<file path="config.mk">
export PLATFORM = asap7
export DESIGN_NAME = multicycle_ctrl_flat
export DESIGN_NICKNAME = d
export VERILOG_FILES = /design/src/rtl/ctrl_pkg.sv /design/src/rtl/multicycle_ctrl_if.sv /design/src/rtl/alu_decode.sv /design/src/rtl/multicycle_ctrl.sv /design/src/flat_wrapper.sv
export SDC_FILE = /design/constraint.sdc
export NUM_CORES = 1
export LEC_CHECK = 0
export BUFFER_PORTS_ARGS = -buffer_cell BUFx4_ASAP7_75t_R
export CAP_MARGIN = 15
export CORE_ASPECT_RATIO = 1.25
export CORE_UTILIZATION = 43
export CORNER = WC
export CTS_BUF_LIST = BUFx8_ASAP7_75t_R BUFx16f_ASAP7_75t_R
export CTS_CLUSTER_DIAMETER = 5
export CTS_CLUSTER_SIZE = 30
export DETAILED_ROUTE_END_ITERATION = 10
export GPL_ROUTABILITY_DRIVEN = 1
export PLACE_DENSITY = 0.81
export SYNTH_ARGS = -nofsm -noshare
export SYNTH_HDL_FRONTEND = slang
export SYNTH_SLANG_ARGS = --single-unit
export TNS_END_PERCENT = 50
</file>
<file path="constraint.sdc">
# times in ps, capacitances in fF
create_clock -name clk -period 364 [get_ports clk]
set_input_delay 18.2 -clock clk [delete_from_list [all_inputs] [get_ports clk]]
set_output_delay 18.2 -clock clk [all_outputs]
set_load 1 [all_outputs]
</file>
<file path="src/rtl/ctrl_pkg.sv">
// Shared encodings for the multicycle RV controller: FSM states, opcode
// field values (inst[6:2]), ALU operation codes, immediate and write-back selects.
package ctrl_pkg;

  typedef enum logic [2:0] {
    S_FETCH  = 3'd0,
    S_DECODE = 3'd1,
    S_EXEC   = 3'd2,
    S_MEM    = 3'd3,
    S_WB     = 3'd4,
    S_TRAP   = 3'd5
  } state_t;

  // Major opcode, inst[6:2]
  localparam logic [4:0] OPC_LOAD      = 5'b00000;
  localparam logic [4:0] OPC_OP_IMM    = 5'b00100;
  localparam logic [4:0] OPC_AUIPC     = 5'b00101;
  localparam logic [4:0] OPC_OP_IMM_32 = 5'b00110;
  localparam logic [4:0] OPC_STORE     = 5'b01000;
  localparam logic [4:0] OPC_OP        = 5'b01100;
  localparam logic [4:0] OPC_LUI       = 5'b01101;
  localparam logic [4:0] OPC_OP_32     = 5'b01110;
  localparam logic [4:0] OPC_BRANCH    = 5'b11000;
  localparam logic [4:0] OPC_JALR      = 5'b11001;
  localparam logic [4:0] OPC_JAL       = 5'b11011;

  // ALU operation codes (ADD must stay 0: it is the idle/reset value)
  localparam logic [3:0] ALU_ADD   = 4'd0;
  localparam logic [3:0] ALU_SUB   = 4'd1;
  localparam logic [3:0] ALU_SLL   = 4'd2;
  localparam logic [3:0] ALU_SLT   = 4'd3;
  localparam logic [3:0] ALU_SLTU  = 4'd4;
  localparam logic [3:0] ALU_XOR   = 4'd5;
  localparam logic [3:0] ALU_SRL   = 4'd6;
  localparam logic [3:0] ALU_SRA   = 4'd7;
  localparam logic [3:0] ALU_OR    = 4'd8;
  localparam logic [3:0] ALU_AND   = 4'd9;
  localparam logic [3:0] ALU_COPYB = 4'd10;
  localparam logic [3:0] ALU_ADDW  = 4'd11;
  localparam logic [3:0] ALU_SUBW  = 4'd12;
  localparam logic [3:0] ALU_SLLW  = 4'd13;
  localparam logic [3:0] ALU_SRLW  = 4'd14;
  localparam logic [3:0] ALU_SRAW  = 4'd15;

  localparam logic [2:0] IMM_I = 3'd0;
  localparam logic [2:0] IMM_S = 3'd1;
  localparam logic [2:0] IMM_B = 3'd2;
  localparam logic [2:0] IMM_U = 3'd3;
  localparam logic [2:0] IMM_J = 3'd4;

  localparam logic [1:0] WB_MEM = 2'd0;
  localparam logic [1:0] WB_ALU = 2'd1;
  localparam logic [1:0] WB_PC4 = 2'd2;

  // True when the instruction can be executed; branch funct3 010/011 is reserved
  function automatic logic inst_legal(input logic [6:0] op7, input logic [2:0] f3,
                                      input logic is64);
    logic ok;
    ok = 1'b0;
    if (op7[1:0] == 2'b11) begin
      case (op7[6:2])
        OPC_LOAD, OPC_OP_IMM, OPC_AUIPC, OPC_STORE,
        OPC_OP, OPC_LUI, OPC_JAL, OPC_JALR:       ok = 1'b1;
        OPC_BRANCH:                               ok = (f3[2:1] != 2'b01);
        OPC_OP_32, OPC_OP_IMM_32:                 ok = is64;
        default:                                  ok = 1'b0;
      endcase
    end
    return ok;
  endfunction

endpackage

</file>
<file path="src/rtl/multicycle_ctrl_if.sv">
// Memory request channel of the controller.
// Handshake: mem_req acts as valid, mem_ack as ready. A request completes on
// the rising edge where both are high; until then mem_req stays high and
// IorD/MemRW stay stable. mem_ack is ignored while mem_req is low.
interface multicycle_ctrl_if;
  logic mem_req;
  logic mem_ack;
  logic MemRW;
  logic IorD;

  modport master (output mem_req, output MemRW, output IorD, input mem_ack);
  modport slave  (input mem_req, input MemRW, input IorD, output mem_ack);
endinterface

</file>
<file path="src/rtl/alu_decode.sv">
// Combinational decode of ALU operation and immediate format from the
// opcode, funct3 and inst[30].
module alu_decode
  import ctrl_pkg::*;
#(
  parameter int XLEN = 32
) (
  input  logic [4:0] opcode_i,
  input  logic [2:0] funct3_i,
  input  logic       inst30_i,
  output logic [3:0] alu_sel_o,
  output logic [2:0] imm_sel_o
);

  localparam bit IS64 = (XLEN == 64);

  // inst[30] selects SUB only for register ops; for shifts it picks SRA/SRAI
  always_comb begin
    alu_sel_o = ALU_ADD;
    imm_sel_o = IMM_I;
    case (opcode_i)
      OPC_OP, OPC_OP_IMM: begin
        case (funct3_i)
          3'b000:  alu_sel_o = (opcode_i == OPC_OP && inst30_i) ? ALU_SUB : ALU_ADD;
          3'b001:  alu_sel_o = ALU_SLL;
          3'b010:  alu_sel_o = ALU_SLT;
          3'b011:  alu_sel_o = ALU_SLTU;
          3'b100:  alu_sel_o = ALU_XOR;
          3'b101:  alu_sel_o = inst30_i ? ALU_SRA : ALU_SRL;
          3'b110:  alu_sel_o = ALU_OR;
          default: alu_sel_o = ALU_AND;
        endcase
      end
      OPC_OP_32, OPC_OP_IMM_32: begin
        if (IS64) begin
          case (funct3_i)
            3'b000:  alu_sel_o = (opcode_i == OPC_OP_32 && inst30_i) ? ALU_SUBW : ALU_ADDW;
            3'b001:  alu_sel_o = ALU_SLLW;
            3'b101:  alu_sel_o = inst30_i ? ALU_SRAW : ALU_SRLW;
            default: alu_sel_o = ALU_ADDW;
          endcase
        end
      end
      OPC_LUI: begin
        alu_sel_o = ALU_COPYB;
        imm_sel_o = IMM_U;
      end
      OPC_AUIPC:  imm_sel_o = IMM_U;
      OPC_STORE:  imm_sel_o = IMM_S;
      OPC_BRANCH: imm_sel_o = IMM_B;
      OPC_JAL:    imm_sel_o = IMM_J;
      default:    imm_sel_o = IMM_I;
    endcase
  end

endmodule

</file>
<file path="src/rtl/multicycle_ctrl.sv">
// Multicycle RISC-V control FSM: FETCH -> DECODE -> EXEC -> (MEM) -> (WB),
// with a TRAP state for illegal instructions. Strobes are Mealy outputs of the
// state so fetch/memory completion and branch outcome act in the same cycle.
module multicycle_ctrl
  import ctrl_pkg::*;
#(
  parameter int XLEN          = 32,
  parameter int MEM_HANDSHAKE = 1,
  parameter int TRAP_STICKY   = 1
) (
  input  logic               clk,
  input  logic               rst,
  input  logic [31:0]        inst,
  input  logic               BrEq,
  input  logic               BrLt,
  multicycle_ctrl_if.master  mem,
  output logic               IRWrite,
  output logic               PCWrite,
  output logic               PCSel,
  output logic               RegWEn,
  output logic               BrUn,
  output logic               ASel,
  output logic               BSel,
  output logic [1:0]         WBSel,
  output logic [2:0]         ImmSel,
  output logic [3:0]         ALUSel,
  output logic               illegal,
  output logic               halted,
  output state_t             state_o
);

  localparam bit IS64   = (XLEN == 64);
  localparam bit HSHAKE = (MEM_HANDSHAKE != 0);
  localparam bit STICKY = (TRAP_STICKY != 0);

  state_t     state_q;
  logic       illegal_q;
  logic       halted_q;

  logic [4:0] opc;
  logic [2:0] f3;
  logic       ack;
  logic       legal;
  logic       is_load, is_store, is_branch, is_jump;
  logic       br_taken, op_asel, op_bsel;
  logic [3:0] dec_alu;
  logic [2:0] dec_imm;
  logic       mem_req_c, iord_c, memrw_c;
  logic       unused_inst_bits;

  assign opc       = inst[6:2];
  assign f3        = inst[14:12];
  assign ack       = HSHAKE ? mem.mem_ack : 1'b1;
  assign legal     = inst_legal(inst[6:0], f3, IS64);
  assign is_load   = (opc == OPC_LOAD);
  assign is_store  = (opc == OPC_STORE);
  assign is_branch = (opc == OPC_BRANCH);
  assign is_jump   = (opc == OPC_JAL) || (opc == OPC_JALR);
  // funct3[2] picks the BrLt compare, funct3[0] inverts the sense (BNE/BGE/BGEU)
  assign br_taken  = f3[2] ? (BrLt ^ f3[0]) : (BrEq ^ f3[0]);
  assign op_asel   = (opc == OPC_AUIPC) || is_branch || (opc == OPC_JAL);
  assign op_bsel   = !((opc == OPC_OP) || (opc == OPC_OP_32));
  assign unused_inst_bits = ^{inst[31], inst[29:15], inst[11:7]};

  alu_decode #(.XLEN(XLEN)) u_alu_decode (
    .opcode_i  (opc),
    .funct3_i  (f3),
    .inst30_i  (inst[30]),
    .alu_sel_o (dec_alu),
    .imm_sel_o (dec_imm)
  );

  // State sequencing plus the registered illegal pulse and sticky halt flag
  always_ff @(posedge clk or posedge rst) begin
    if (rst) begin
      state_q   <= S_FETCH;
      illegal_q <= 1'b0;
      halted_q  <= 1'b0;
    end else begin
      illegal_q <= 1'b0;
      case (state_q)
        S_FETCH:  if (ack) state_q <= S_DECODE;
        S_DECODE: begin
          if (legal) begin
            state_q <= S_EXEC;
          end else begin
            state_q   <= S_TRAP;
            illegal_q <= 1'b1;
            if (STICKY) halted_q <= 1'b1;
          end
        end
        S_EXEC: begin
          if (is_load || is_store)      state_q <= S_MEM;
          else if (is_branch || is_jump) state_q <= S_FETCH;
          else                          state_q <= S_WB;
        end
        S_MEM:    if (ack) state_q <= is_store ? S_FETCH : S_WB;
        S_WB:     state_q <= S_FETCH;
        S_TRAP:   if (!STICKY) state_q <= S_FETCH;
        default:  state_q <= S_FETCH;
      endcase
    end
  end

  // Datapath controls; everything forced to 0 while rst is high
  always_comb begin
    mem_req_c = 1'b0;
    iord_c    = 1'b0;
    memrw_c   = 1'b0;
    IRWrite   = 1'b0;
    PCWrite   = 1'b0;
    PCSel     = 1'b0;
    RegWEn    = 1'b0;
    BrUn      = 1'b0;
    ASel      = 1'b0;
    BSel      = 1'b0;
    WBSel     = WB_MEM;
    ImmSel    = IMM_I;
    ALUSel    = ALU_ADD;
    if (!rst) begin
      // Operand selects stay stable for the whole execute/memory/write-back span
      if (state_q == S_EXEC || state_q == S_MEM || state_q == S_WB) begin
        ALUSel = dec_alu;
        ImmSel = dec_imm;
        ASel   = op_asel;
        BSel   = op_bsel;
      end
      case (state_q)
        S_FETCH: begin
          mem_req_c = 1'b1;
          if (ack) begin
            IRWrite = 1'b1;
            PCWrite = 1'b1;
          end
        end
        S_EXEC: begin
          if (is_branch) begin
            BrUn = f3[1];
            if (br_taken) begin
              PCWrite = 1'b1;
              PCSel   = 1'b1;
            end
          end else if (is_jump) begin
            RegWEn  = 1'b1;
            WBSel   = WB_PC4;
            PCWrite = 1'b1;
            PCSel   = 1'b1;
          end
        end
        S_MEM: begin
          mem_req_c = 1'b1;
          iord_c    = 1'b1;
          memrw_c   = is_store;
        end
        S_WB: begin
          RegWEn = 1'b1;
          WBSel  = is_load ? WB_MEM : WB_ALU;
        end
        default: ;
      endcase
    end
  end

  assign mem.mem_req = mem_req_c;
  assign mem.IorD    = iord_c;
  assign mem.MemRW   = memrw_c;
  assign illegal     = illegal_q;
  assign halted      = halted_q;
  assign state_o     = state_q;

endmodule

</file>
<file path="src/flat_wrapper.sv">
// flat-port wrapper written by rule: the top's interface ports become plain ports
module multicycle_ctrl_flat import ctrl_pkg::*;
#(
  parameter int XLEN          = 32,
  parameter int MEM_HANDSHAKE = 1,
  parameter int TRAP_STICKY   = 1
)
  (clk, rst, inst, BrEq, BrLt, IRWrite, PCWrite, PCSel, RegWEn, BrUn, ASel, BSel, WBSel, ImmSel, ALUSel, illegal, halted, state_o, mem_mem_req, mem_MemRW, mem_IorD, mem_mem_ack);
  multicycle_ctrl_if mem_i ();
  input  logic clk;
  input  logic rst;
  input  logic [31:0] inst;
  input  logic BrEq;
  input  logic BrLt;
  output logic IRWrite;
  output logic PCWrite;
  output logic PCSel;
  output logic RegWEn;
  output logic BrUn;
  output logic ASel;
  output logic BSel;
  output logic [1:0] WBSel;
  output logic [2:0] ImmSel;
  output logic [3:0] ALUSel;
  output logic illegal;
  output logic halted;
  output state_t state_o;
  output wire logic [$bits(mem_i.mem_req)-1:0] mem_mem_req;
  output wire logic [$bits(mem_i.MemRW)-1:0] mem_MemRW;
  output wire logic [$bits(mem_i.IorD)-1:0] mem_IorD;
  input wire logic [$bits(mem_i.mem_ack)-1:0] mem_mem_ack;
  assign mem_mem_req = mem_i.mem_req;
  assign mem_MemRW = mem_i.MemRW;
  assign mem_IorD = mem_i.IorD;
  assign mem_i.mem_ack = mem_mem_ack;
  multicycle_ctrl #(.XLEN(XLEN), .MEM_HANDSHAKE(MEM_HANDSHAKE), .TRAP_STICKY(TRAP_STICKY)) u_core (.clk(clk), .rst(rst), .inst(inst), .BrEq(BrEq), .BrLt(BrLt), .mem(mem_i), .IRWrite(IRWrite), .PCWrite(PCWrite), .PCSel(PCSel), .RegWEn(RegWEn), .BrUn(BrUn), .ASel(ASel), .BSel(BSel), .WBSel(WBSel), .ImmSel(ImmSel), .ALUSel(ALUSel), .illegal(illegal), .halted(halted), .state_o(state_o));
endmodule
</file>
<file path="asap7_excerpts/config.mk">
# Excerpt of asap7/config.mk
# The design's config.mk overrides what is set with ?=.
export DONT_USE_CELLS          = *x1p*_ASAP7* *xp*_ASAP7*
export DONT_USE_CELLS          += SDF* ICG*
export IO_PLACER_H             ?= M4
export IO_PLACER_V             ?= M5
export PLACE_DENSITY ?= 0.60
export MIN_ROUTING_LAYER       ?= M2
export MIN_CLK_ROUTING_LAYER   ?= M4
export MAX_ROUTING_LAYER       ?= M7
</file>
<file path="asap7_excerpts/tech.lef">
# Excerpt of asap7/lef/asap7_tech_1x_201209.lef
LAYER M2
  TYPE ROUTING ;
  DIRECTION HORIZONTAL ;
  WIDTH 0.018 ;
  PITCH 0.045 0.036 ;
END M2
LAYER M3
  TYPE ROUTING ;
  DIRECTION VERTICAL ;
  PITCH 0.036 ;
  WIDTH 0.018 ;
END M3
LAYER M4
  TYPE ROUTING ;
  DIRECTION HORIZONTAL ;
  PITCH 0.048 ;
  WIDTH 0.024 ;
END M4
LAYER M5
  TYPE ROUTING ;
  DIRECTION VERTICAL ;
  PITCH 0.048 ;
  WIDTH 0.024 ;
END M5
LAYER M6
  TYPE ROUTING ;
  DIRECTION HORIZONTAL ;
  PITCH 0.064 ;
  WIDTH 0.032 ;
END M6
LAYER M7
  TYPE ROUTING ;
  DIRECTION VERTICAL ;
  PITCH 0.064 ;
  WIDTH 0.032 ;
  TYPE ROUTING ;
  DIRECTION VERTICAL ;
END M7
# Excerpt of asap7/lef/asap7sc7p5t_28_R_1x_220121a.lef
SITE asap7sc7p5t
  CLASS CORE ;
  SIZE 0.054 BY 0.270 ;
END asap7sc7p5t
</file>
<file path="asap7_excerpts/setRC.tcl">
# Excerpt of asap7/setRC.tcl
# Resistance in kohm and capacitance in fF, per um of wire. Final timing uses extracted values instead.
set_layer_rc -layer M2 -resistance 4.62311E-02 -capacitance 1.84542E-01
set_layer_rc -layer M3 -resistance 3.63251E-02 -capacitance 1.53955E-01
set_layer_rc -layer M4 -resistance 2.03083E-02 -capacitance 1.89434E-01
set_layer_rc -layer M5 -resistance 1.93005E-02 -capacitance 1.71593E-01
set_layer_rc -layer M6 -resistance 1.18619E-02 -capacitance 1.76146E-01
set_layer_rc -layer M7 -resistance 1.25311E-02 -capacitance 1.47030E-01
set_wire_rc -signal -resistance 3.23151E-02 -capacitance 1.73323E-01
set_wire_rc -clock -resistance 5.13971E-02 -capacitance 1.44549E-01
</file>
<file path="asap7_excerpts/cells.lib">
/* An excerpt, not the whole library; the values are those that the flow read. Cells: for some kinds
   of gate, the type with the most total area after synthesis of run 1. It also covers part of the
   worst setup path after synthesis of run 1. Some of that path's arcs have their delay table, with
   only the index points near the path's slews and loads. Further tables are examples, with their
   first few index points only. All files have the units and conditions of the first. Everything
   else is left out. */
/* asap7/lib/NLDM/asap7sc7p5t_AO_RVT_SS_nldm_211120.lib.gz */
library (asap7sc7p5t_AO_RVT_SS_nldm_211120) {
  delay_model : table_lookup;
  capacitive_load_unit (1,ff);
  leakage_power_unit : "1pW";
  time_unit : "1ps";
  voltage_unit : "1V";
  input_threshold_pct_fall : 50;
  input_threshold_pct_rise : 50;
  nom_temperature : 100;
  nom_voltage : 0.63;
  output_threshold_pct_fall : 50;
  output_threshold_pct_rise : 50;
  slew_lower_threshold_pct_fall : 10;
  slew_lower_threshold_pct_rise : 10;
  slew_upper_threshold_pct_fall : 90;
  slew_upper_threshold_pct_rise : 90;
  operating_conditions (PVT_0P63V_100C) {
    process : 1;
    temperature : 100;
    voltage : 0.63;
  }
  cell (AO21x1_ASAP7_75t_R) {
    area : 0.08748;
    leakage_power () {
      value : 1595.57;
    }
    pin (Y) {
      direction : output;
      function : "(A1 * A2) + (B)";
    }
    pin (A1) {
      direction : input;
      capacitance : 0.514506;
    }
    pin (A2) {
      direction : input;
      capacitance : 0.528252;
    }
    pin (B) {
      direction : input;
      capacitance : 0.529141;
    }
  }
}
/* asap7/lib/NLDM/asap7sc7p5t_INVBUF_RVT_SS_nldm_220122.lib.gz */
library (asap7sc7p5t_INVBUF_RVT_SS_nldm_211120) {
  lu_table_template (delay_template_7x7_x1) {
    variable_1 : input_net_transition;
    variable_2 : total_output_net_capacitance;
  }
  cell (BUFx12f_ASAP7_75t_R) {
    area : 0.26244;
    pin (Y) {
      direction : output;
      function : "A";
      timing () {
        related_pin : "A";
        timing_sense : positive_unate;
        timing_type : combinational;
        cell_fall (delay_template_7x7_x1) {
          index_1 ("20, 40, 80");
          index_2 ("5.76, 11.52");
          values ( \
            "29.0593, 32.5401", \
            "35.9052, 39.4659", \
            "45.8674, 49.6192" \
          );
        }
      }
    }
    pin (A) {
      direction : input;
      capacitance : 2.17579;
    }
  }
  cell (INVx11_ASAP7_75t_R) {
    area : 0.18954;
    pin (Y) {
      direction : output;
      function : "!A";
      timing () {
        related_pin : "A";
        timing_sense : negative_unate;
        timing_type : combinational;
        cell_rise (delay_template_7x7_x1) {
          index_1 ("10, 20, 40");
          index_2 ("5.76, 11.52");
          values ( \
            "10.3429, 13.9176", \
            "13.4413, 17.5328", \
            "17.563, 23.2038" \
          );
        }
      }
    }
    pin (A) {
      direction : input;
      capacitance : 5.8646;
    }
  }
  cell (INVx1_ASAP7_75t_R) {
    area : 0.04374;
    leakage_power () {
      value : 707.158;
    }
    pin (Y) {
      direction : output;
      function : "!A";
    }
    pin (A) {
      direction : input;
      capacitance : 0.578766;
    }
  }
}
/* asap7/lib/NLDM/asap7sc7p5t_OA_RVT_SS_nldm_211120.lib.gz */
library (asap7sc7p5t_OA_RVT_SS_nldm_211120) {
  lu_table_template (delay_template_7x7_x1) {
    variable_1 : input_net_transition;
    variable_2 : total_output_net_capacitance;
  }
  cell (OA21x2_ASAP7_75t_R) {
    area : 0.10206;
    pin (Y) {
      direction : output;
      function : "(A1 * B) + (A2 * B)";
      timing () {
        related_pin : "A2";
        timing_sense : positive_unate;
        timing_type : combinational;
        cell_rise (delay_template_7x7_x1) {
          index_1 ("5, 10, 20");
          index_2 ("1.44, 2.88, 5.76");
          values ( \
            "29.5848, 35.3592, 45.4641", \
            "31.1378, 36.9426, 47.0642", \
            "34.4244, 40.1702, 50.2731" \
          );
        }
      }
    }
    pin (A1) {
      direction : input;
      capacitance : 0.513005;
    }
    pin (A2) {
      direction : input;
      capacitance : 0.542924;
    }
    pin (B) {
      direction : input;
      capacitance : 0.531608;
    }
  }
}
/* asap7/lib/NLDM/asap7sc7p5t_SEQ_RVT_SS_nldm_220123.lib */
library (asap7sc7p5t_SEQ_RVT_SS_nldm_220123) {
  power_lut_template (passive_power_template_7x1) {
    variable_1 : input_transition_time;
  }
  cell (DFFASRHQNx1_ASAP7_75t_R) {
    area : 0.37908;
    leakage_power () {
      value : 4004.39;
    }
    pin (QN) {
      direction : output;
      function : "IQN";
    }
    pin (CLK) {
      direction : input;
      capacitance : 0.433982;
      internal_power () {
        when : "(!D * !RESETN * !SETN * !QN)";
        rise_power (passive_power_template_7x1) {
          index_1 ("5, 10");
          values ( \
            "0.212268, 0.210696" \
          );
        }
      }
    }
    pin (D) {
      direction : input;
      capacitance : 0.527811;
    }
    pin (RESETN) {
      direction : input;
      capacitance : 0.704025;
    }
    pin (SETN) {
      direction : input;
      capacitance : 1.02641;
    }
    ff (IQN,IQNN) {
      clear : "!SETN";
      clocked_on : "CLK";
      next_state : "!D";
      preset : "!RESETN";
    }
  }
}
/* asap7/lib/NLDM/asap7sc7p5t_SIMPLE_RVT_SS_nldm_211120.lib.gz */
library (asap7sc7p5t_SIMPLE_RVT_SS_nldm_211120) {
  lu_table_template (delay_template_7x7_x1) {
    variable_1 : input_net_transition;
    variable_2 : total_output_net_capacitance;
  }
  power_lut_template (power_template_7x7_x1) {
    variable_1 : input_transition_time;
    variable_2 : total_output_net_capacitance;
  }
  cell (AND2x2_ASAP7_75t_R) {
    area : 0.08748;
    leakage_power () {
      value : 2258.46;
    }
    pin (Y) {
      direction : output;
      function : "(A * B)";
      internal_power () {
        related_pin : "B";
        rise_power (power_template_7x7_x1) {
          index_1 ("5, 10, 20");
          index_2 ("1.44, 2.88");
          values ( \
            "0.138848, 0.144898", \
            "0.13715, 0.142799", \
            "0.133599, 0.138831" \
          );
        }
      }
    }
    pin (A) {
      direction : input;
      capacitance : 0.447496;
    }
    pin (B) {
      direction : input;
      capacitance : 0.490388;
    }
  }
  cell (AND3x2_ASAP7_75t_R) {
    area : 0.10206;
    pin (Y) {
      direction : output;
      function : "(A * B * C)";
      timing () {
        related_pin : "C";
        timing_sense : positive_unate;
        timing_type : combinational;
        cell_rise (delay_template_7x7_x1) {
          index_1 ("20, 40, 80");
          index_2 ("1.44, 2.88");
          values ( \
            "44.7684, 51.4141", \
            "48.6515, 55.1477", \
            "55.4782, 62.2038" \
          );
        }
      }
    }
    pin (A) {
      direction : input;
      capacitance : 0.548068;
    }
    pin (B) {
      direction : input;
      capacitance : 0.509482;
    }
    pin (C) {
      direction : input;
      capacitance : 0.542222;
    }
  }
}
</file>
### Use of the excerpt's cells after synthesis of run 1

Instances and area:

| library cell | number | area of all instances (sq um) |
|---|---|---|
| DFFASRHQNx1 | 5 | 1.895 |
| AND2x2 | 15 | 1.312 |
| AO21x1 | 11 | 0.962 |
| INVx1 | 14 | 0.612 |
| OA21x2 | 4 | 0.408 |
| BUFx12f | 1 | 0.262 |
| AND3x2 | 2 | 0.204 |
| INVx11 | 1 | 0.190 |
| types not in the excerpt (27) | 49 | 5.672 |
| all cells | 102 | 11.518 |

### Worst setup path after synthesis of run 1, arc by arc

OpenSTA, ideal clock, no wires.

| start of the path | value |
|---|---|
| path kind | register to output |
| launch clock arrival | 0.0 ps |

Arc by arc:

| library cell | timing arc | edge in and out | input slew (ps) | fanout | load (fF) | cell delay (ps) | output arrival (ps) |
|---|---|---|---|---|---|---|---|
| DFFASRHQNx1 | CLK -> QN | rise -> fall | 0.0 | 1 | 2.17 | 95.1 | 95.1 |
| BUFx12f | A -> Y | fall -> fall | 52.6 | 8 | 9.74 | 41.6 | 136.6 |
| INVx11 | A -> Y | fall -> rise | 17.7 | 5 | 5.05 | 12.2 | 148.9 |
| AND3x1 | A -> Y | rise -> rise | 12.8 | 1 | 0.54 | 32.9 | 181.8 |
| OA21x2 | A2 -> Y | rise -> rise | 19.5 | 6 | 3.06 | 40.7 | 222.5 |
| AND3x2 | C -> Y | rise -> rise | 31.6 | 4 | 2.03 | 49.7 | 272.2 |
| AND4x2 | A -> Y | rise -> rise | 27.0 | 1 | 1.00 | 51.2 | 323.4 |

| end of the path | value |
|---|---|
| arrival | 323.4 ps |
| data required time | 345.8 ps |
| path slack | 22.4 ps |

==> results of run 1 <==
-- how the worst max path moves through the flow --
stage,depth (start not counted),from,to
4_1_cts,8,u_core.state_o[2],ASel
5_1_grt,8,u_core.state_o[2],ASel
6_report,8,u_core.state_o[2],ASel
3_3_place_gp,7,u_core.state_o[2],ALUSel[0]
2_1_floorplan,6,u_core.state_o[2],ALUSel[0]
3_5_place_dp,7,u_core.state_o[2],ALUSel[0]
-- layout by cell type (no fill, tap or decap), drive strengths merged, types with 2 or more instances in the layout --
cell,count
BUF,55
INV,18
AND2,15
AO21,15
AND3,12
DFFASRHQN,5
TIEHI,5
OA211,4
OA21,4
OR4,4
NAND2,3
NOR3,3
OR2,3
AND4,2
-- report_power, final --
part | switching, uW | leakage, uW | internal, uW
clock | 6.02 | 0.0103 | 22.1
sequential | 0.0222 | 0.0128 | 9.52
combinational | 5.85 | 0.322 | 6.38
-- final cells by class --
class | instances | area [um2] | share of cell area (%)
clock buffers | 3 | 0.525 | 2.84
clock inverters | 1 | 0.0437 | 0.237
inverters | 17 | 0.962 | 5.21
multi-input cells | 73 | 8.06 | 43.7
flip-flops and latches | 5 | 1.90 | 10.3
well taps | 42 | 1.22 | 6.64
tie cells | 5 | 0.219 | 1.18
repair buffers | 52 | 5.53 | 29.9
-- Yosys cell counts (all sizes together) --
library cell and count:
DFFASRHQN 5, OAI21 1, TIEHI 1, AO21 15
INV 17, OR3 1, OA31 1, AND4 2
NAND2 3, AND3 12, OA211 4, NOR3 3
AND2 15, BUF 6, XNOR2 1, OA21 4
OR2 3, AOI21 1, OR5 1, AND5 1
NOR2 1, OR4 4
-- through the flow --
| stage | worst slack, ps | cell area [um2] | setup TNS [ps] | power [uW] |
|---|---|---|---|---|
| 4_1_cts | -60.2 | 18.1 | -502 | 50.5 |
| 3_3_place_gp | -0.809 | 17.0 | -0.809 | 21.9 |
| 3_5_place_dp | -5.97 | 17.0 | -5.97 | 22.0 |
| 5_1_grt | -68.0 | 18.5 | -732 | 51.7 |
| 2_1_floorplan | 22.4 | 11.7 | 0 | 17.8 |
| 6_report | -60.9 | 18.5 | -589 | 50.3 |
-- cell families (layout without fill, tap and decap cells) --
logic type / Yosys count / after routing / synth area share, %
compound gates: 26 / 26 / 23.4
xor+xnor: 1 / 1 / 1.39
buf+inv: 23 / 73 / 15.6
flops: 5 / 5 / 16.5
other cells: 1 / 5 / 0.380
simple gates: 46 / 46 / 42.8
-- metal layers --
| metal | vias to the layer above | part of all wire (%) | global-route usage (%) |
|---|---|---|---|
| M1 | 447 | - | - |
| M2 | 568 | 30 | 12.0 |
| M3 | 64 | 51 | 15.4 |
| M4 | 27 | 11 | 3.34 |
| M5 | 0 | 8.5 | 3.77 |
| M6 | 0 | 0 | 0 |
| M7 | - | 0 | 0 |
-- flip-flops by register name (all words and copies together), names as in the netlist --
register and flops:
u_core.halted 1, u_core.illegal 1, u_core.state_o 3
-- worst max-delay path: stages (launching register included) --
cell,delay (ps)
DFFASRHQNx1_ASAP7_75t_R,91
BUFx6f_ASAP7_75t_R,41
INVx11_ASAP7_75t_R,11
AND3x1_ASAP7_75t_R,34
OA21x2_ASAP7_75t_R,46
BUFx6f_ASAP7_75t_R,31
AND3x2_ASAP7_75t_R,43
AO21x2_ASAP7_75t_R,28
BUFx6f_ASAP7_75t_R,23
-- what timing repair did --
item                                   4_1_cts  5_1_grt
pin swaps                                    3        3
gates resized for setup                     13        8
setup buffers                                0        2
setup endpoints to repair                   15       17
endpoints found under the hold margin        0        0
==> metrics.txt, run 1 <==
CTS Root Buffer Type=BUFx8_ASAP7_75t_R; fill cell instance count of the final layout=144; RSZ-0062 raised after global routing=yes; number of placement rows=21; Leakage Power=0.345 uW; WHS=20.3 ps; core area=26.0 um2; final net count=194; gate count of the mapped netlist=102; final non-filler cell total=198; CP Data Arrival Time=407 ps; detailed-route DRC error count=0; Clock Pin Slew Worst Setup and Hold Paths=14 ps; number of diodes=0; launching element type of the critical path=flip-flop; final number of hold-violating endpoints=0; Final WS setup=-60.9 ps; per-instance average area after synthesis=0.113 um2; GRT Overall Usage=7.08%; Synth top area share=16.5%; crit path capture type=primary output; Die Height=7.79 um; worst slew pin tran=83.3 ps; horizontal die dimension=6.63 um; result of the run=complete, but fails checks; violations in the final reports=negative setup slack; peak fanout along the critical path=4; top cells by area, synth=DFFASRHQNx1_ASAP7_75t_R, AND2x2_ASAP7_75t_R, AO21x1_ASAP7_75t_R; Slew headroom=74.0%; area added between synthesis and finish=60.3%; leading area contributor after synthesis=DFFASRHQNx1_ASAP7_75t_R; I/O pin cnt=61; M2 Routed Length=83 um; GP Congestion=0.501; wire length of the first global-routing pass=463 um; area of the die=51.6 um2; Avg Vias per Cell=5.59; final setup fails=17; TritonCTS clock tree=done; total power density per cell area=2720 nW/um2; Reg2Reg Launch Point=u_core.state_o[0]; largest net degree at the start of global routing=10; htree depth=1; Setup Crit Path Kind=reg2out; count of maximum capacitance violations=0; highest attainable clock frequency=2350 MHz; share of final-layout standard cells stronger than drive strength 1=64.7%; register area share after synthesis=16.5%; post-route clock period utilization=117%; M4 layer wire length in the routed design=31 um; Final Max Tran Viols=0; worst min-delay path class=in2async; min cycle time layout=425 ps; dpl cells=192; cts hold-fix bufs=0; number of input and output port buffers inserted=39; Critical R2R Capture=u_core.state_o[0]; vias after detailed routing=1106; maximum number of buffers from clock root to sink=2; end-of-flow core utilization=70.9%; Worst VDD drop=2040 uV; cell area after technology mapping=11.5 um2; DR WL/cell=1.42 um; endpoint required time on the critical path=346 ps; M3 Wirelength=142 um; Worst-Skew Late Latency=58 ps; drt first pass iters=2; Final Routed Wirelength=281 um; total clock buffers created by CTS=3; number of global-route vias before repair=1159; Worst Reg-to-Reg Cells=6; remaining antenna violation count after routing=0; flop and latch count out of synthesis=5; number of warnings issued by yosys=1; iteration-0 DRC count of the detailed router=3; clock tree skew after final layout=0.973 ps; r2r setup slk=45 ps; effective utilization at floorplan=44.3%; Netlist cell types=35; placed wire-length estimate=236 um; # clock sinks=5; grt ovf=0
(Power assumes the default switching activity.)
==> inputs of run 2 (changes only) <==
--- a/config.mk
+++ b/config.mk
@@ -8,15 +8,17 @@
 export BUFFER_PORTS_ARGS = -buffer_cell BUFx4_ASAP7_75t_R
 export CAP_MARGIN = 15
 export CORE_ASPECT_RATIO = 1.25
-export CORE_UTILIZATION = 43
+export CORE_UTILIZATION = 44
 export CORNER = WC
 export CTS_BUF_LIST = BUFx8_ASAP7_75t_R BUFx16f_ASAP7_75t_R
 export CTS_CLUSTER_DIAMETER = 5
 export CTS_CLUSTER_SIZE = 30
 export DETAILED_ROUTE_END_ITERATION = 10
 export GPL_ROUTABILITY_DRIVEN = 1
-export PLACE_DENSITY = 0.81
+export PLACE_DENSITY = 0.82
 export SYNTH_ARGS = -nofsm -noshare
 export SYNTH_HDL_FRONTEND = slang
+export SYNTH_HIERARCHICAL = 1
+export SYNTH_MINIMUM_KEEP_SIZE = 0
 export SYNTH_SLANG_ARGS = --single-unit
 export TNS_END_PERCENT = 50
==> run 2 against run 1 <==
Effect of this change:
- the flow still finishes with violations (negative setup slack)
- clock skew down 0.15 ps
- design area grew 3.7%
- cell count is 6.6% higher
- area after synthesis is 1.5% higher
- setup slack better by 42 ps
- critical path type unchanged
- critical endpoint is now ALUSel[3]
==> metrics.txt, run 2 <==
remaining antenna violation count after routing=0; GP Congestion=0.495; part of the power in the clock network=22.0%; # clock sinks=5; Final Routed Wirelength=311 um; maximum number of buffers from clock root to sink=2; post-route clock period utilization=105%; end-of-flow core utilization=74.4%; drt first pass iters=2; fill cell instance count of the final layout=154; count of maximum capacitance violations=0; Netlist cell types=28; Slew headroom=71.5%; sequential share of power=17.8%; GRT Overall Usage=7.44%; share of the synthesized netlist area taken by xor and xnor gates=4.11%; Die Height=7.76 um; I/O pin cnt=61; worst min-delay path class=in2reg; Synth top area share=16.5%; effective utilization at floorplan=45.5%; detailed-route DRC error count=0; total power density per cell area=6600 nW/um2; CTS Root Buffer Type=BUFx8_ASAP7_75t_R; cell-by-cell trace of the critical path=INVx2 -> AND2x4 -> AO21x1 -> AND2x4 -> AND2x4 -> BUFx6f; Synth Flop Type=DFFASRHQNx1_ASAP7_75t_R; Worst-Skew Late Latency=57 ps; multi-input combinational cell area=9.14 um2; cts hold-fix bufs=0; highest attainable clock frequency=2610 MHz; peak fanout along the critical path=5; family with the most delay on the worst path=simple AND/OR/NAND/NOR gates; most frequent cells in the layout=BUFx4_ASAP7_75t_R, INVx1_ASAP7_75t_R, AO21x1_ASAP7_75t_R, AND3x1_ASAP7_75t_R, AND2x4_ASAP7_75t_R; fraction of the mapped netlist area in simple logic gates=40.6%; area added between synthesis and finish=63.7%; most common library cell in the layout ignoring fill and taps=BUFx4_ASAP7_75t_R; htree depth=1; result of the run=complete, but fails checks; DP Worst Slack=31.1 ps; final setup fails=12; DR WL/cell=1.47 um; number of input and output port buffers inserted=39; worst slew pin tran=91.3 ps; portion of total power attributed to combinational logic=60.2%; grt ovf=0; Setup Crit Path Kind=reg2out; area fraction in compound gates after synthesis=25.9%; Async S/R FF share, synth=100%; wire length of the first global-routing pass=503 um; Leakage Power=0.329 uW; cell area after technology mapping=11.7 um2; gate count of the mapped netlist=116; final net count=207; launching element type of the critical path=flip-flop; main combinational cell family by area after synthesis=simple AND/OR/NAND/NOR gates; Avg Vias per Cell=5.97; Final Max Tran Viols=0; Commonest cells post-synth=AND2x2_ASAP7_75t_R, INVx1_ASAP7_75t_R, AO21x1_ASAP7_75t_R, AND3x1_ASAP7_75t_R; dpl cells=202; Crit path largest cell delay=105 ps; crit path capture type=primary output; register area share after synthesis=16.2%; internal power=82.3 uW; leading area contributor after synthesis=AND2x2_ASAP7_75t_R; final non-filler cell total=211; top cells by area, synth=AND2x2_ASAP7_75t_R, DFFASRHQNx1_ASAP7_75t_R, AO21x1_ASAP7_75t_R; net switching power figure=43.7 uW; number of placement rows=21; per-instance average area after synthesis=0.101 um2; CP Data Arrival Time=365 ps; Clock Pin Slew Worst Setup and Hold Paths=14 ps; largest net degree at the start of global routing=15; clock tree skew after final layout=0.827 ps; total buffers and inverters traversed by the critical path=2; min cycle time layout=383 ps; post-synthesis adder-cell area fraction=0%; flip-flop count of the largest register after layout=3; final number of hold-violating endpoints=0; iteration-0 DRC count of the detailed router=24; cell at the slowest stage of the critical path=DFFASRHQNx1_ASAP7_75t_R; Sequential Area=1.90 um2; switching power share of the total=34.6%; horizontal die dimension=6.61 um; share of final-layout standard cells stronger than drive strength 1=56.8%; core area=25.7 um2; endpoint required time on the critical path=346 ps; flop and latch count out of synthesis=5; area of the die=51.3 um2; vias after detailed routing=1259; Final WS setup=-18.7 ps; most frequent cell after synthesis=AND2x2_ASAP7_75t_R; number of diodes=0; number of global-route vias before repair=1224; placed wire-length estimate=233 um; RSZ-0062 raised after global routing=yes; TritonCTS clock tree=done; Worst VDD drop=5930 uV; number of warnings issued by yosys=34; most numerous cell on the critical path=AND2x4_ASAP7_75t_R; total clock buffers created by CTS=3; violations in the final reports=negative setup slack
-- run 2: cell count changes after synthesis, sizes merged, moves of 2 or more --
cell,previous run,this run
AND2,15,22
AND3,12,15
AO32,0,2
AOI22,0,2
BUF,6,4
INV,17,22
NAND2,3,1
NOR3,3,0
OR2,3,1
-- run 2: kinds of logic after synthesis --
| kind of cell | Yosys count |
|---|---|
| and+or+nand+nor | 51 |
| AOI/OAI and AO/OA | 30 |
| buffers and inverters | 26 |
| DFF | 5 |
| xor gates and xnor gates | 3 |
| other | 1 |
-- run 2: worst paths after layout --
kind | depth (start not counted) | endpoint | slack (ps) | from
setup / recovery | 6 | ALUSel[3] | -19 | u_core/state_o[1]
hold / removal | 3 | u_core/state_o[2] | 11 | mem_mem_ack
setup reg to reg | 7 | u_core/state_o[2] | -4 | u_core/state_o[1]
hold reg to reg | 1 | u_core/halted | 85 | u_core/halted
max in group asynchronous | 3 | u_core/state_o[1] | 329 | rst
min in group asynchronous | 3 | u_core/state_o[2] | 16 | rst
-- run 2: timing repair --
action | in CTS | in global routing
cloned | 1 | 0
endpoints found under the setup margin | 14 | 16
setup buffers | 3 | 1
resized for setup | 27 | 8
pin swaps | 10 | 7
-- run 2: cell type report --
type | instances | share of cell area, %
Clock inverter | 1 | 0.228
Clock buffer | 3 | 2.74
Tie cell | 5 | 1.14
Multi-Input combinational cell | 85 | 47.8
Tap cell | 42 | 6.40
Timing Repair Buffer | 48 | 26.4
Inverter | 22 | 5.41
Sequential cell | 5 | 9.90
-- run 2: metrics by stage --
stage          power [uW]  cell area [um2]  TNS [ps]  hold WS, ps
5_1_grt               130             19.1      -269         10.8
6_report              126             19.1      -178         10.6
3_3_place_gp         87.9             17.0         0         71.7
4_1_cts               124             18.7      -142         10.2
3_5_place_dp         88.8             17.0         0         71.5
2_1_floorplan        65.4             11.9         0         13.8
-- run 2: per-layer routing --
| layer | GRT usage [%] | up-vias | routed length [um] |
|---|---|---|---|
| M4 | 2.84 | 19 | 31 |
| M5 | 2.26 | 0 | 14 |
| M3 | 15.9 | 96 | 157 |
| M7 | 0 | - | 0 |
| M6 | 0 | 0 | 0 |
| M1 | - | 500 | - |
| M2 | 15.0 | 644 | 107 |
-- run 2: worst reg2reg max path, delay by kind of cell (launching register included) --
kind / cells / stage delay [ps]
simple gates: 1 / 44
compound gates: 2 / 73
flops: 1 / 105
buf+inv: 4 / 114
-- run 2: power by group through the flow --
stage	Combinational (uW)	Sequential, uW	Clock (uW)
after detailed placement	66.5	22.2	0
after global placement	65.7	22.2	0
after floorplan	44.6	20.8	0
after CTS	73.8	22.3	28.1
after global routing	78.8	22.8	28.8
final	76.0	22.5	27.8
